==> config.mk <==
export PLATFORM = ihp-sg13g2
export DESIGN_NAME = prbs_burst_ctrl
export DESIGN_NICKNAME = d
export VERILOG_FILES = /design/src/rtl/prbs_burst_ctrl.sv
export SDC_FILE = /design/constraint.sdc
export NUM_CORES = 1
export LEC_CHECK = 0
export BUFFER_PORTS_ARGS = -buffer_cell sg13g2_buf_2
export CAP_MARGIN = 20
export CORE_ASPECT_RATIO = 0.9
export CORE_MARGIN = 25
export CORE_UTILIZATION = 25
export CTS_CLUSTER_DIAMETER = 40
export CTS_CLUSTER_SIZE = 7
export DETAILED_ROUTE_END_ITERATION = 10
export GPL_ROUTABILITY_DRIVEN = 1
export PLACE_DENSITY = 0.49
export SYNTH_ARGS = -nofsm -noshare
export SYNTH_HDL_FRONTEND = slang
export SYNTH_SLANG_ARGS = --single-unit
==> constraint.sdc <==
create_clock -name clk -period 2.5 [get_ports clk]
set_clock_uncertainty 0.15 [all_clocks]
set_input_delay 0.125 -clock clk [delete_from_list [all_inputs] [get_ports clk]]
set_output_delay 0.125 -clock clk [all_outputs]
set_load 0.005 [all_outputs]
==> src/rtl/prbs_burst_ctrl.sv <==
// prbs_burst_ctrl
//   Sequencer for a PRBS31 LFSR engine. Seeds the generator, gates it into
//   num_bursts bursts of burst_len bits separated by gap_len idle cycles,
//   and pulses done on normal completion. abort returns to IDLE at once.
//
//   Optional feature macro: PRBS_CHECK_EN
//     Defined   - gen_bit/tx_valid are delayed LOOP_LAT cycles and compared
//                 against rx_bit; mismatches accumulate in err_cnt
//                 (saturating). The delay line keeps draining after the run.
//     Undefined - no delay line, err_cnt is 0, rx_bit is unused.
//
// Ports
//   clk         clock
//   rst_n       synchronous reset, active-high (1 = reset)
//   start       start pulse, accepted only in IDLE
//   abort       stop immediately, any state; wins over start
//   seed_in     LFSR seed, sampled with start
//   burst_len   bits per burst, sampled with start
//   gap_len     idle cycles between bursts, sampled with start
//   num_bursts  burst count, sampled with start
//   gen_bit     current generator output bit
//   rx_bit      loopback receive bit
//   gen_load    one-cycle LFSR load strobe
//   gen_seed    seed presented with gen_load (never zero)
//   gen_en      LFSR advance enable
//   tx_valid    gen_bit is a transmitted bit this cycle (same as gen_en)
//   busy        high in every state except IDLE
//   done        one-cycle pulse on normal completion
//   err_cnt     saturating mismatch count

module prbs_burst_ctrl #(
  parameter int LOOP_LAT = 2,
  parameter int CNT_W    = 16
) (
  input  logic             clk,
  input  logic             rst_n,
  input  logic             start,
  input  logic             abort,
  input  logic [30:0]      seed_in,
  input  logic [CNT_W-1:0] burst_len,
  input  logic [7:0]       gap_len,
  input  logic [7:0]       num_bursts,
  input  logic             gen_bit,
  input  logic             rx_bit,
  output logic             gen_load,
  output logic [30:0]      gen_seed,
  output logic             gen_en,
  output logic             tx_valid,
  output logic             busy,
  output logic             done,
  output logic [CNT_W-1:0] err_cnt
);

  typedef enum logic [2:0] {
    IDLE = 3'd0,
    LOAD = 3'd1,
    RUN  = 3'd2,
    GAP  = 3'd3,
    DONE = 3'd4
  } state_t;

  state_t           state;
  logic [CNT_W-1:0] burst_len_q;
  logic [CNT_W-1:0] bit_cnt;
  logic [7:0]       gap_len_q;
  logic [7:0]       num_bursts_q;
  logic [7:0]       burst_cnt;
  logic [7:0]       gap_cnt;

  assign tx_valid = gen_en;

  // Outputs are registered together with the state they belong to, so each
  // transition also loads the output values of the destination state.
  always_ff @(posedge clk) begin
    if (rst_n) begin
      state    <= IDLE;
      gen_load <= 1'b0;
      gen_seed <= '0;
      gen_en   <= 1'b0;
      busy     <= 1'b0;
      done     <= 1'b0;
    end else if (abort) begin
      state    <= IDLE;
      gen_load <= 1'b0;
      gen_en   <= 1'b0;
      busy     <= 1'b0;
      done     <= 1'b0;
    end else begin
      case (state)
        IDLE: begin
          if (start) begin
            burst_len_q  <= burst_len;
            gap_len_q    <= gap_len;
            num_bursts_q <= num_bursts;
            // All-zero is the LFSR lockup state; substitute 1.
            gen_seed     <= (seed_in == 31'd0) ? 31'd1 : seed_in;
            gen_load     <= 1'b1;
            busy         <= 1'b1;
            state        <= LOAD;
          end
        end

        LOAD: begin
          gen_load  <= 1'b0;
          bit_cnt   <= burst_len_q;
          burst_cnt <= num_bursts_q;
          if (burst_len_q == '0 || num_bursts_q == 8'd0) begin
            done  <= 1'b1;
            state <= DONE;
          end else begin
            gen_en <= 1'b1;
            state  <= RUN;
          end
        end

        RUN: begin
          if (bit_cnt == CNT_W'(1)) begin
            burst_cnt <= burst_cnt - 8'd1;
            if (burst_cnt == 8'd1) begin
              gen_en <= 1'b0;
              done   <= 1'b1;
              state  <= DONE;
            end else if (gap_len_q == 8'd0) begin
              // Back-to-back bursts: gen_en stays high, no dead cycle.
              bit_cnt <= burst_len_q;
            end else begin
              gen_en  <= 1'b0;
              gap_cnt <= gap_len_q;
              state   <= GAP;
            end
          end else begin
            bit_cnt <= bit_cnt - CNT_W'(1);
          end
        end

        GAP: begin
          if (gap_cnt == 8'd1) begin
            bit_cnt <= burst_len_q;
            gen_en  <= 1'b1;
            state   <= RUN;
          end else begin
            gap_cnt <= gap_cnt - 8'd1;
          end
        end

        DONE: begin
          done  <= 1'b0;
          busy  <= 1'b0;
          state <= IDLE;
        end

        default: begin
          gen_load <= 1'b0;
          gen_en   <= 1'b0;
          busy     <= 1'b0;
          done     <= 1'b0;
          state    <= IDLE;
        end
      endcase
    end
  end

`ifdef PRBS_CHECK_EN
  logic [LOOP_LAT-1:0] bit_p;
  logic [LOOP_LAT-1:0] vld_p;

  function automatic logic [CNT_W-1:0] sat_inc(input logic [CNT_W-1:0] v);
    return (&v) ? v : v + CNT_W'(1);
  endfunction

  // Stage boundary: transmitted bit enters the LOOP_LAT-deep delay line;
  // the last stage lines up with the returned rx_bit.
  always_ff @(posedge clk) begin
    if (rst_n) begin
      bit_p   <= '0;
      vld_p   <= '0;
      err_cnt <= '0;
    end else if (abort) begin
      bit_p <= '0;
      vld_p <= '0;
    end else begin
      for (int i = LOOP_LAT - 1; i > 0; i--) begin
        bit_p[i] <= bit_p[i-1];
        vld_p[i] <= vld_p[i-1];
      end
      bit_p[0] <= gen_bit;
      vld_p[0] <= gen_en;
      if (state == LOAD) begin
        err_cnt <= '0;
      end else if (vld_p[LOOP_LAT-1] && (rx_bit != bit_p[LOOP_LAT-1])) begin
        err_cnt <= sat_inc(err_cnt);
      end
    end
  end
`else
  logic unused_in;
  assign unused_in = ^{rx_bit, gen_bit, 32'(LOOP_LAT)};
  assign err_cnt   = '0;
`endif

endmodule
==> results.sh, run 1 <==
export IMPL_status="complete, but fails checks"
export IMPL_area_growth_pct=36.6
export IMPL_ff2ff_path_depth=8
export IMPL_grt_max_degree=17
export IMPL_tightestPinTransition_ns=0.419
export IMPL_finalHoldViolCount=0
export IMPL_syn_area_per_cell_um2=17.0
export IMPL_r2r_start="state[1]"
export IMPL_start_util=0.255
export IMPL_power_leakage_nw=1580
export IMPL_rrSetupSlack_ns=0.54
export IMPL_yosysTopAreaCell="dfrbpq_1"
export IMPL_hp_class="in2reg"
export IMPL_post_cts_repair_setup_buffers=0
export IMPL_nNetsFinal=920
export IMPL_rsz0062_at_grt="no"
export IMPL_ys_seq_area_frac=0.528
export IMPL_drt_iter0_drc=171
export IMPL_crit_top_cell="a21o_1"
export IMPL_cts_clk_slew_worst_paths_ns=0.03
export IMPL_endpoint="bit_cnt[0]"
export IMPL_netlist_instances=558
export IMPL_grt_usage=0.0471
export IMPL_finalWirelength_um=20800
export IMPL_violations="fanout limit"
export IMPL_crit_slowest_cell="o21ai_1"
export IMPL_wl_per_cell_um=24.2
export IMPL_diodes=0
export IMPL_ant_nets=0
export IMPL_hpwl_um=16000
export IMPL_crit_start="state[1]"
export IMPL_r2r_end="bit_cnt[0]"
export IMPL_cts_inserted_buffers=17
export IMPL_path_class="reg2reg"
export IMPL_taps=0
export IMPL_drc_errors=0
export IMPL_ys_ff_latch=102
export IMPL_die_area_um2=59900
export IMPL_synth_area_um2=9470
export IMPL_fanout_violations=1
export IMPL_num_rows=48
export IMPL_placed_area_um2=11000
export IMPL_critPathLaunchType="flop"
export IMPL_slew_viol_final=0
export IMPL_fmax_ghz=0.511
export IMPL_vias_per_cell=5.30
export IMPL_crit_arrival_ns=1.99
export IMPL_grt_pass1_vias=4962
export IMPL_die_h_um=235
export IMPL_ctsHoldBuffers=72
export IMPL_antenna_found_initial=0
export IMPL_maxSlewHeadroom=0.833
export IMPL_clk_path_buf_depth=2
export IMPL_ys_types=32
export IMPL_ctsResizeCount=0
export IMPL_slowest_delay_ns=0.34
export IMPL_place_congestion=0.488
export IMPL_cts_root_buf="buf_8"
export IMPL_fin_setup_tns_ns=0
export IMPL_drive_gt1_frac=0.154
export IMPL_finalCritPeriodShare=0.783
export IMPL_io_pins=121
export IMPL_cp_cell_sequence="buf_1, nor2b_1, nand2_1, a21o_1, o21ai_1, buf_1, a21o_1, a21o_1"
export IMPL_fin_crit_ns=1.96
export IMPL_setup_violations=0
export IMPL_synthTopCellsByArea="dfrbpq_1 53%, mux2_1 6.3%, o21ai_1 6.1%, nand2_1 5.4%, a21oi_1 5.3%"
export IMPL_vias=4552
export IMPL_ys_warnings_count=1
export IMPL_cts_tree="done"
export IMPL_h_tree_depth=4
export IMPL_clock_sinks=102
export IMPL_whs_path_depth=4
export IMPL_fp_dieW_um=255
export IMPL_power_density_nw_per_um2=379
export IMPL_peakVddDrop_mv=6.89
export IMPL_portBuffers=102
export IMPL_cp_required_ns=2.54
export IMPL_detail_route_first_pass_iterations=4
export IMPL_maxCapViolCount=0
export IMPL_yosysTopAreaCellShare=0.528
export IMPL_clk_latency_ns=0.30
export IMPL_stdcell_area_um2=12900
export IMPL_grt_ovfl_total=0
export IMPL_path_max_fanout=8
export IMPL_cp_end_kind="flop"
export IMPL_grt_pass1_wl_um=32000
export IMPL_core_area_um2=37100
[per-layer routing]
metal | part of all wire | global-route usage | vias to the layer above | routed length (um)
Metal1 | - | - | 2492 | -
Metal2 | 0.56 | 0.116 | 2016 | 11600
Metal3 | 0.43 | 0.0753 | 44 | 8890
Metal4 | 0.015 | 0.00124 | 0 | 312
Metal5 | 0 | 0 | - | 0
[kinds of logic (layout without fill, tap and decap cells)]
kind of cell,count (synthesis),count (layout),share of synthesized area
multiplexers,33,33,0.0632
AND/OR/NAND/NOR,202,202,0.190
other,2,118,0.00153
AO/OA/AOI/OAI,147,147,0.148
buffers and inverters,72,257,0.0696
flip-flops,102,102,0.528
[flip-flops by register name, summed over array words and instances, names as in the netlist]
signal        count
gen_seed         31
bit_cnt          16
burst_len_q      16
burst_cnt         8
gap_cnt           8
gap_len_q         8
num_bursts_q      8
state             3
busy              1
done              1
gen_en            1
gen_load          1
[synth_stat cells, drive strengths merged]
master    n
dfrbpq  102
nand2    73
o21ai    64
buf      56
a21oi    55
mux2     33
nor2     33
nor4     23
a22oi    20
nor3     17
inv      16
nand3    16
and2     11
a21o      8
nor2b     8
nand2b    7
nand4     7
nand3b    4
and3      1
and4      1
or2       1
tiehi     1
tielo     1
[placed cells by master (no fill, tap or decap), drive strengths merged]
cell type,n
and4,1
nor4,23
nor2b,8
nand4,7
nor2,33
nand2b,7
tielo,16
nand3b,4
mux2,33
nor3,17
or2,1
nand3,16
tiehi,102
o21ai,64
a22oi,20
buf,159
and2,11
a21oi,55
nand2,73
inv,26
a21o,8
and3,1
dlygate4sd3,72
dfrbpq,102
[worst max-delay path: cells and delay by family, from the launching register on]
family                 cells  cell delay, ns
and+or+nand+nor            2            0.37
AOI/OAI and AO/OA          4            0.71
DFF                        1            0.23
buffers and inverters      2            0.38
[cell type report]
type	count	area [um^2]
clock buffer	17	749
clock inverter	10	54.4
sequential	102	5000
inverter	16	87.1
timing repair buffer	214	2390
tie	118	856
fill	2429	24200
multi-input combinational	382	3800
[worst min-delay path by stage]
stage	startpoint	endpoint
global route	start	state[0]
floorplan	abort	state[1]
finish	start	state[0]
global placement	gen_seed[13]	gen_seed[13]
CTS	start	state[0]
detailed placement	gen_seed[10]	gen_seed[10]
[stage by stage]
stage | hold WS [ns] | cells | power, mW | util | setup slack (ns)
after floorplan | 0.0357 | 674 | 3.20 | - | 1.09
after global placement | 0.137 | 760 | 3.37 | 0.295 | 0.545
after detailed placement | 0.140 | 760 | 3.37 | 0.295 | 0.520
after CTS | 0.0428 | 859 | 4.95 | 0.349 | 0.508
after global routing | 0.0717 | 859 | 5.12 | 0.349 | 0.353
final | 0.0627 | 859 | 4.90 | 0.349 | 0.544
[power breakdown]
| part | switching [mW] | internal (mW) |
|---|---|---|
| sequential | 0.198 | 2.63 |
| clock | 0.508 | 0.970 |
| combinational | 0.281 | 0.312 |
| total | 0.986 | 3.91 |
Power figures use the tool's default switching activity.
==> run 2: changes to the inputs <==
clock period = 1.95 ns   (was 2.5 ns; I/O delays follow)
==> run 2 against run 1 <==
Net effect: the flow still finishes with violations (fanout limit); sequential cell count did not move; non-clock buffer count rose by 2; clock power rose by 28%; count of clock-buffer cells in the layout did not move; via count fell by 1.7%; cell count rose by 0.23%; power rose by 28%; critical endpoint is now gen_seed[24]; highest routed layer unchanged.
==> results.sh, run 2 (synthesis results as in run 1) <==
export IMPL_status="complete, but fails checks"
export IMPL_violations="fanout limit"
export IMPL_peakVddDrop_mv=7.14
export IMPL_hp_class="in2reg"
export IMPL_cts_inserted_buffers=17
export IMPL_path_max_fanout=8
export IMPL_nNetsFinal=922
export IMPL_fmax_ghz=0.573
export IMPL_power_leakage_nw=1580
export IMPL_grt_pass1_wl_um=32200
export IMPL_path_class="reg2reg"
export IMPL_vias=4476
export IMPL_ant_nets=0
export IMPL_placed_area_um2=11000
export IMPL_cts_tree="done"
export IMPL_cp_end_kind="flop"
export IMPL_place_congestion=0.488
export IMPL_wl_metal2_um=11900
export IMPL_critPathLaunchType="flop"
export IMPL_routed_wl_metal3_um=8750
export IMPL_die_area_um2=59900
export IMPL_fin_crit_ns=1.75
export IMPL_largest_reg_flops=31
export IMPL_fin_setup_tns_ns=0
export IMPL_finalCritPeriodShare=0.895
export IMPL_final_cell_mix="108 x buf_2, 102 x dfrbpq_1, 102 x tiehi, 70 x nand2_1, 68 x dlygate4sd3_1"
export IMPL_fanout_violations=1
export IMPL_h_tree_depth=4
export IMPL_maxCapViolCount=0
export IMPL_grt_usage=0.0473
export IMPL_start_util=0.255
export IMPL_power_density_nw_per_um2=485
export IMPL_reg_largest_list="gen_seed x31, bit_cnt x16, burst_len_q x16"
export IMPL_fp_dieW_um=255
export IMPL_grt_max_degree=17
export IMPL_clk_latency_ns=0.30
export IMPL_finalHoldViolCount=0
export IMPL_io_pins=121
export IMPL_power_total_mw=6.27
export IMPL_clock_sinks=102
export IMPL_area_growth_pct=36.7
export IMPL_slew_viol_final=0
export IMPL_taps=0
export IMPL_grt_pass1_vias=4804
export IMPL_cts_clk_slew_worst_paths_ns=0.03
export IMPL_portBuffers=102
export IMPL_maxSlewHeadroom=0.845
export IMPL_drt_iter0_drc=155
export IMPL_grt_ovfl_total=0
export IMPL_stdcell_area_um2=12900
export IMPL_wl_per_cell_um=24.3
export IMPL_rsz0062_at_grt="no"
export IMPL_largest_register="gen_seed"
export IMPL_cts_root_buf="buf_8"
export IMPL_clk_path_buf_depth=2
export IMPL_antenna_found_initial=0
export IMPL_final_common_cell="buf_2"
export IMPL_setup_violations=0
export IMPL_num_rows=48
export IMPL_core_area_um2=37100
export IMPL_cp_required_ns=1.98
export IMPL_vias_per_cell=5.20
export IMPL_diodes=0
export IMPL_drc_errors=0
export IMPL_detail_route_first_pass_iterations=4
export IMPL_hpwl_um=16200
export IMPL_wl_metal4_um=282
export IMPL_die_h_um=235
export IMPL_drive_gt1_frac=0.163
export IMPL_crit_arrival_ns=1.78
export IMPL_tightestPinTransition_ns=0.388
export IMPL_finalWirelength_um=21000
-- run 2: final cells by class --
class / count / area (um^2)
fill: 2434 / 24200
sequential: 102 / 5000
multi-input combinational: 382 / 3800
timing repair buffer: 216 / 2400
tie: 118 / 856
clock buffer: 17 / 749
inverter: 16 / 87.1
clock inverter: 10 / 54.4
-- run 2: metal layers --
metal   global-route usage  share of wire  vias to the layer above
Metal5                   0              0                        -
Metal1                   -              -                     2499
Metal4            0.000656          0.013                        0
Metal2               0.119           0.57                     1934
Metal3              0.0744           0.42                       43
-- run 2: through the flow --
| stage | worst slack (ns) | cells | utilization | hold WS [ns] |
|---|---|---|---|---|
| global placement | 0.268 | 763 | 0.297 | 0.120 |
| CTS | 0.0138 | 859 | 0.348 | 0.00285 |
| global route | 0.0231 | 861 | 0.349 | 0.0619 |
| detailed placement | 0.274 | 764 | 0.297 | 0.118 |
| floorplan | 0.544 | 674 | - | 0.00823 |
| finish | 0.204 | 861 | 0.349 | 0.0371 |
-- run 2: final timing paths --
path,startpoint,endpoint,depth (start not counted),slack (ns)
worst max register to register,state[0],gen_seed[24],7,0.20
worst max-delay path,state[0],gen_seed[24],7,0.20
worst min register to register,gen_seed[15],gen_seed[15],2,0.15
worst min-delay path,start,state[0],4,0.04
-- run 2: worst max-delay path, stage by stage (launching register included) --
cell and delay, ns:
dfrbpq_1 0.23, or2_1 0.19, nor4_2 0.24, buf_2 0.14, buf_1 0.16, nand2_1 0.09, a21oi_1 0.07, dlygate4sd3_1 0.37
-- run 2: repair_timing --
action | in CTS | in global routing
setup buffers | 0 | 2
gates resized for setup | 0 | 1
hold buffers | 68 | 0
hold endpoints to repair | 69 | 0
endpoints found under the setup margin | 0 | 2
-- run 2: where the power goes --
group	internal [mW]	switching, mW
Sequential	3.37	0.249
Clock	1.24	0.644
Combinational	0.404	0.362
==> run 3: changes to the inputs <==
ABC_AREA = 1   (was unset)
==> run 3 against run 2 <==
Net effect: the run still ends with fanout limit unresolved; utilization grew 0.56 points; critical path depth increased by 4; area after synthesis is 2.0% higher; die area is 1.6% higher; power rose by 5.5%; final area grew 2.6%; fmax down 6.0%; highest routed layer unchanged.
==> results.sh, run 3 <==
export IMPL_detail_route_first_pass_iterations=4
export IMPL_area_growth_pct=37.5
export IMPL_hold_start="abort"
export IMPL_cp_cell_sequence="dlygate4sd3_1, buf_2, nor2_2, dlygate4sd3_1, inv_2, nor4_1, nand2_2, inv_2, buf_1, nor2_1, a21oi_1"
export IMPL_power_total_mw=6.61
export IMPL_hp_class="in2reg"
export IMPL_grt_pass1_wl_um=32200
export IMPL_synth_comb_area_leader="simple AND/OR/NAND/NOR gates"
export IMPL_core_area_um2=37400
export IMPL_final_cell_mix="106 x buf_2, 102 x dfrbpq_1, 102 x tiehi, 86 x nor2_1, 85 x inv_1"
export IMPL_clock_sinks=102
export IMPL_fmax_ghz=0.538
export IMPL_vias_per_cell=4.91
export IMPL_nNetsFinal=1010
export IMPL_placed_area_um2=11300
export IMPL_syn_area_per_cell_um2=15.2
export IMPL_muxShareOfSynthArea=0.0395
export IMPL_clk_path_buf_depth=2
export IMPL_diodes=0
export IMPL_fp_dieW_um=257
export IMPL_grt_pass1_vias=5042
export IMPL_rrSetupSlack_ns=0.23
export IMPL_synthTopCellsByArea="dfrbpq_1 52%, o21ai_1 6.6%, nor2_1 6.5%, a21oi_1 6.1%, nand2_1 5.9%"
export IMPL_cts_inserted_buffers=17
export IMPL_grt_max_degree=17
export IMPL_h_tree_depth=4
export IMPL_die_area_um2=60800
export IMPL_grt_ovfl_total=0
export IMPL_hpwl_um=16500
export IMPL_wl_per_cell_um=21.8
export IMPL_drc_errors=0
export IMPL_peakVddDrop_mv=6.02
export IMPL_vias=4661
export IMPL_status="complete, but fails checks"
export IMPL_clk_latency_ns=0.31
export IMPL_final_common_cell="buf_2"
export IMPL_stdcell_area_um2=13300
export IMPL_cts_tree="done"
export IMPL_fanout_violations=1
export IMPL_yosysMostFrequentCell="dfrbpq_1"
export IMPL_drt_iter0_drc=189
export IMPL_seq_area_um2=5000
export IMPL_finalCritPeriodShare=0.953
export IMPL_netlist_instances=636
export IMPL_fin_setup_tns_ns=0
export IMPL_slew_viol_final=0
export IMPL_ys_types=30
export IMPL_rsz0062_at_grt="no"
export IMPL_multi_input_area_um2=3740
export IMPL_portBuffers=102
export IMPL_path_class="in2reg"
export IMPL_die_h_um=236
export IMPL_io_pins=121
export IMPL_largest_register="gen_seed"
export IMPL_synth_compound_area_frac=0.146
export IMPL_reg_largest_list="gen_seed x31, bit_cnt x16, burst_len_q x16"
export IMPL_tightestPinTransition_ns=0.302
export IMPL_violations="fanout limit"
export IMPL_ant_nets=0
export IMPL_ys_warnings_count=1
export IMPL_crit_arrival_ns=1.89
export IMPL_yosys_area_share_simple=0.189
export IMPL_taps=0
export IMPL_critPathLaunchType="primary input"
export IMPL_synth_xor_area_share=0.0120
export IMPL_start_util=0.258
export IMPL_ys_top_cells_by_count="102 x dfrbpq_1, 86 x nor2_1, 79 x nand2_1"
export IMPL_largest_reg_flops=31
export IMPL_yosysTopAreaCellShare=0.518
export IMPL_r2r_end="gen_seed[0]"
export IMPL_ys_seq_area_frac=0.518
export IMPL_setup_violations=0
export IMPL_cts_root_buf="buf_8"
export IMPL_fillers=2473
export IMPL_crit_slowest_cell="dlygate4sd3_1"
export IMPL_drive_gt1_frac=0.159
export IMPL_cts_clk_slew_worst_paths_ns=0.03
export IMPL_cp_required_ns=1.99
export IMPL_place_congestion=0.547
export IMPL_fin_util=0.354
export IMPL_whs_path_depth=4
export IMPL_synth_ff_type="dfrbpq_1"
export IMPL_fin_crit_ns=1.86
export IMPL_finalWirelength_um=20700
export IMPL_num_rows=48
export IMPL_maxCapViolCount=0
export IMPL_maxSlewHeadroom=0.880
export IMPL_ys_ff_latch=102
export IMPL_r2r_start="state[0]"
export IMPL_yosysTopAreaCell="dfrbpq_1"
export IMPL_ff2ff_path_depth=11
export IMPL_grt_usage=0.0470
export IMPL_path_max_fanout=7
export IMPL_power_density_nw_per_um2=498
export IMPL_finalHoldViolCount=0
export IMPL_power_leakage_nw=1580
export IMPL_antenna_found_initial=0
export IMPL_slowest_delay_ns=0.45
export IMPL_synth_area_um2=9660
export IMPL_min_to="gen_seed[2]"
export IMPL_cp_end_kind="flop"
==> run 3: area by class of cell <==
type | instances | share of cell area
repair buffers | 213 | 0.181
clock buffers | 17 | 0.0565
clock inverters | 10 | 0.00410
inverters | 83 | 0.0365
tie cells | 118 | 0.0645
flip-flops and latches | 102 | 0.376
multi-input cells | 406 | 0.281
==> run 3: power breakdown <==
| part | internal [mW] | total, mW | switching, mW |
|---|---|---|---|
| sequential | 3.47 | 3.72 | 0.246 |
| combinational | 0.497 | 1.03 | 0.534 |
| clock | 1.24 | 1.87 | 0.622 |
| total | 5.21 | 6.61 | 1.40 |
==> run 3: worst max-delay path, delay by kind of cell <==
family          cells  cell delay, ns
simple gates        4            0.50
compound gates      1            0.06
buf+inv             6            1.24
==> run 3: kinds of logic after synthesis <==
family | count (synthesis)
other cells | 2
flops | 102
simple gates | 226
compound gates | 151
buf+inv | 126
xor+xnor | 8
mux | 21
==> run 3: through the flow <==
step | setup slack, ns | hold slack (ns) | std cells
after floorplan | 0.681 | 0.0616 | 752
after global placement | 0.329 | 0.127 | 849
after detailed placement | 0.306 | 0.128 | 849
after CTS | 0.0718 | 0.0838 | 947
after global routing | 0.00101 | 0.0930 | 949
final | 0.0922 | 0.104 | 949
==> run 3: how the worst max path moves through the flow <==
stage	startpoint	to	slack [ns]	cells after the start
6_report	rst_n	bit_cnt[8]	0.09	11
5_1_grt	rst_n	bit_cnt[8]	0.001	11
4_1_cts	state[0]	gen_seed[30]	0.07	10
3_5_place_dp	state[0]	gen_seed[10]	0.31	10
3_3_place_gp	state[0]	gen_seed[7]	0.33	10
2_1_floorplan	state[2]	gap_cnt[7]	0.68	12
==> run 3: what timing repair did <==
action                                  CTS  global route
gates resized for setup                   0             1
hold buffers                             71             0
endpoints found under the hold margin    70             0
endpoints found under the setup margin    0            10
setup buffers                             0             2
==> run 3: per-layer routing <==
layer / global-route usage / vias up / wire length, um
Metal1: - / 2633 / -
Metal2: 0.111 / 2002 / 11100
Metal3: 0.0799 / 26 / 9470
Metal4: 0.000361 / 0 / 165
Metal5: 0 / - / 0
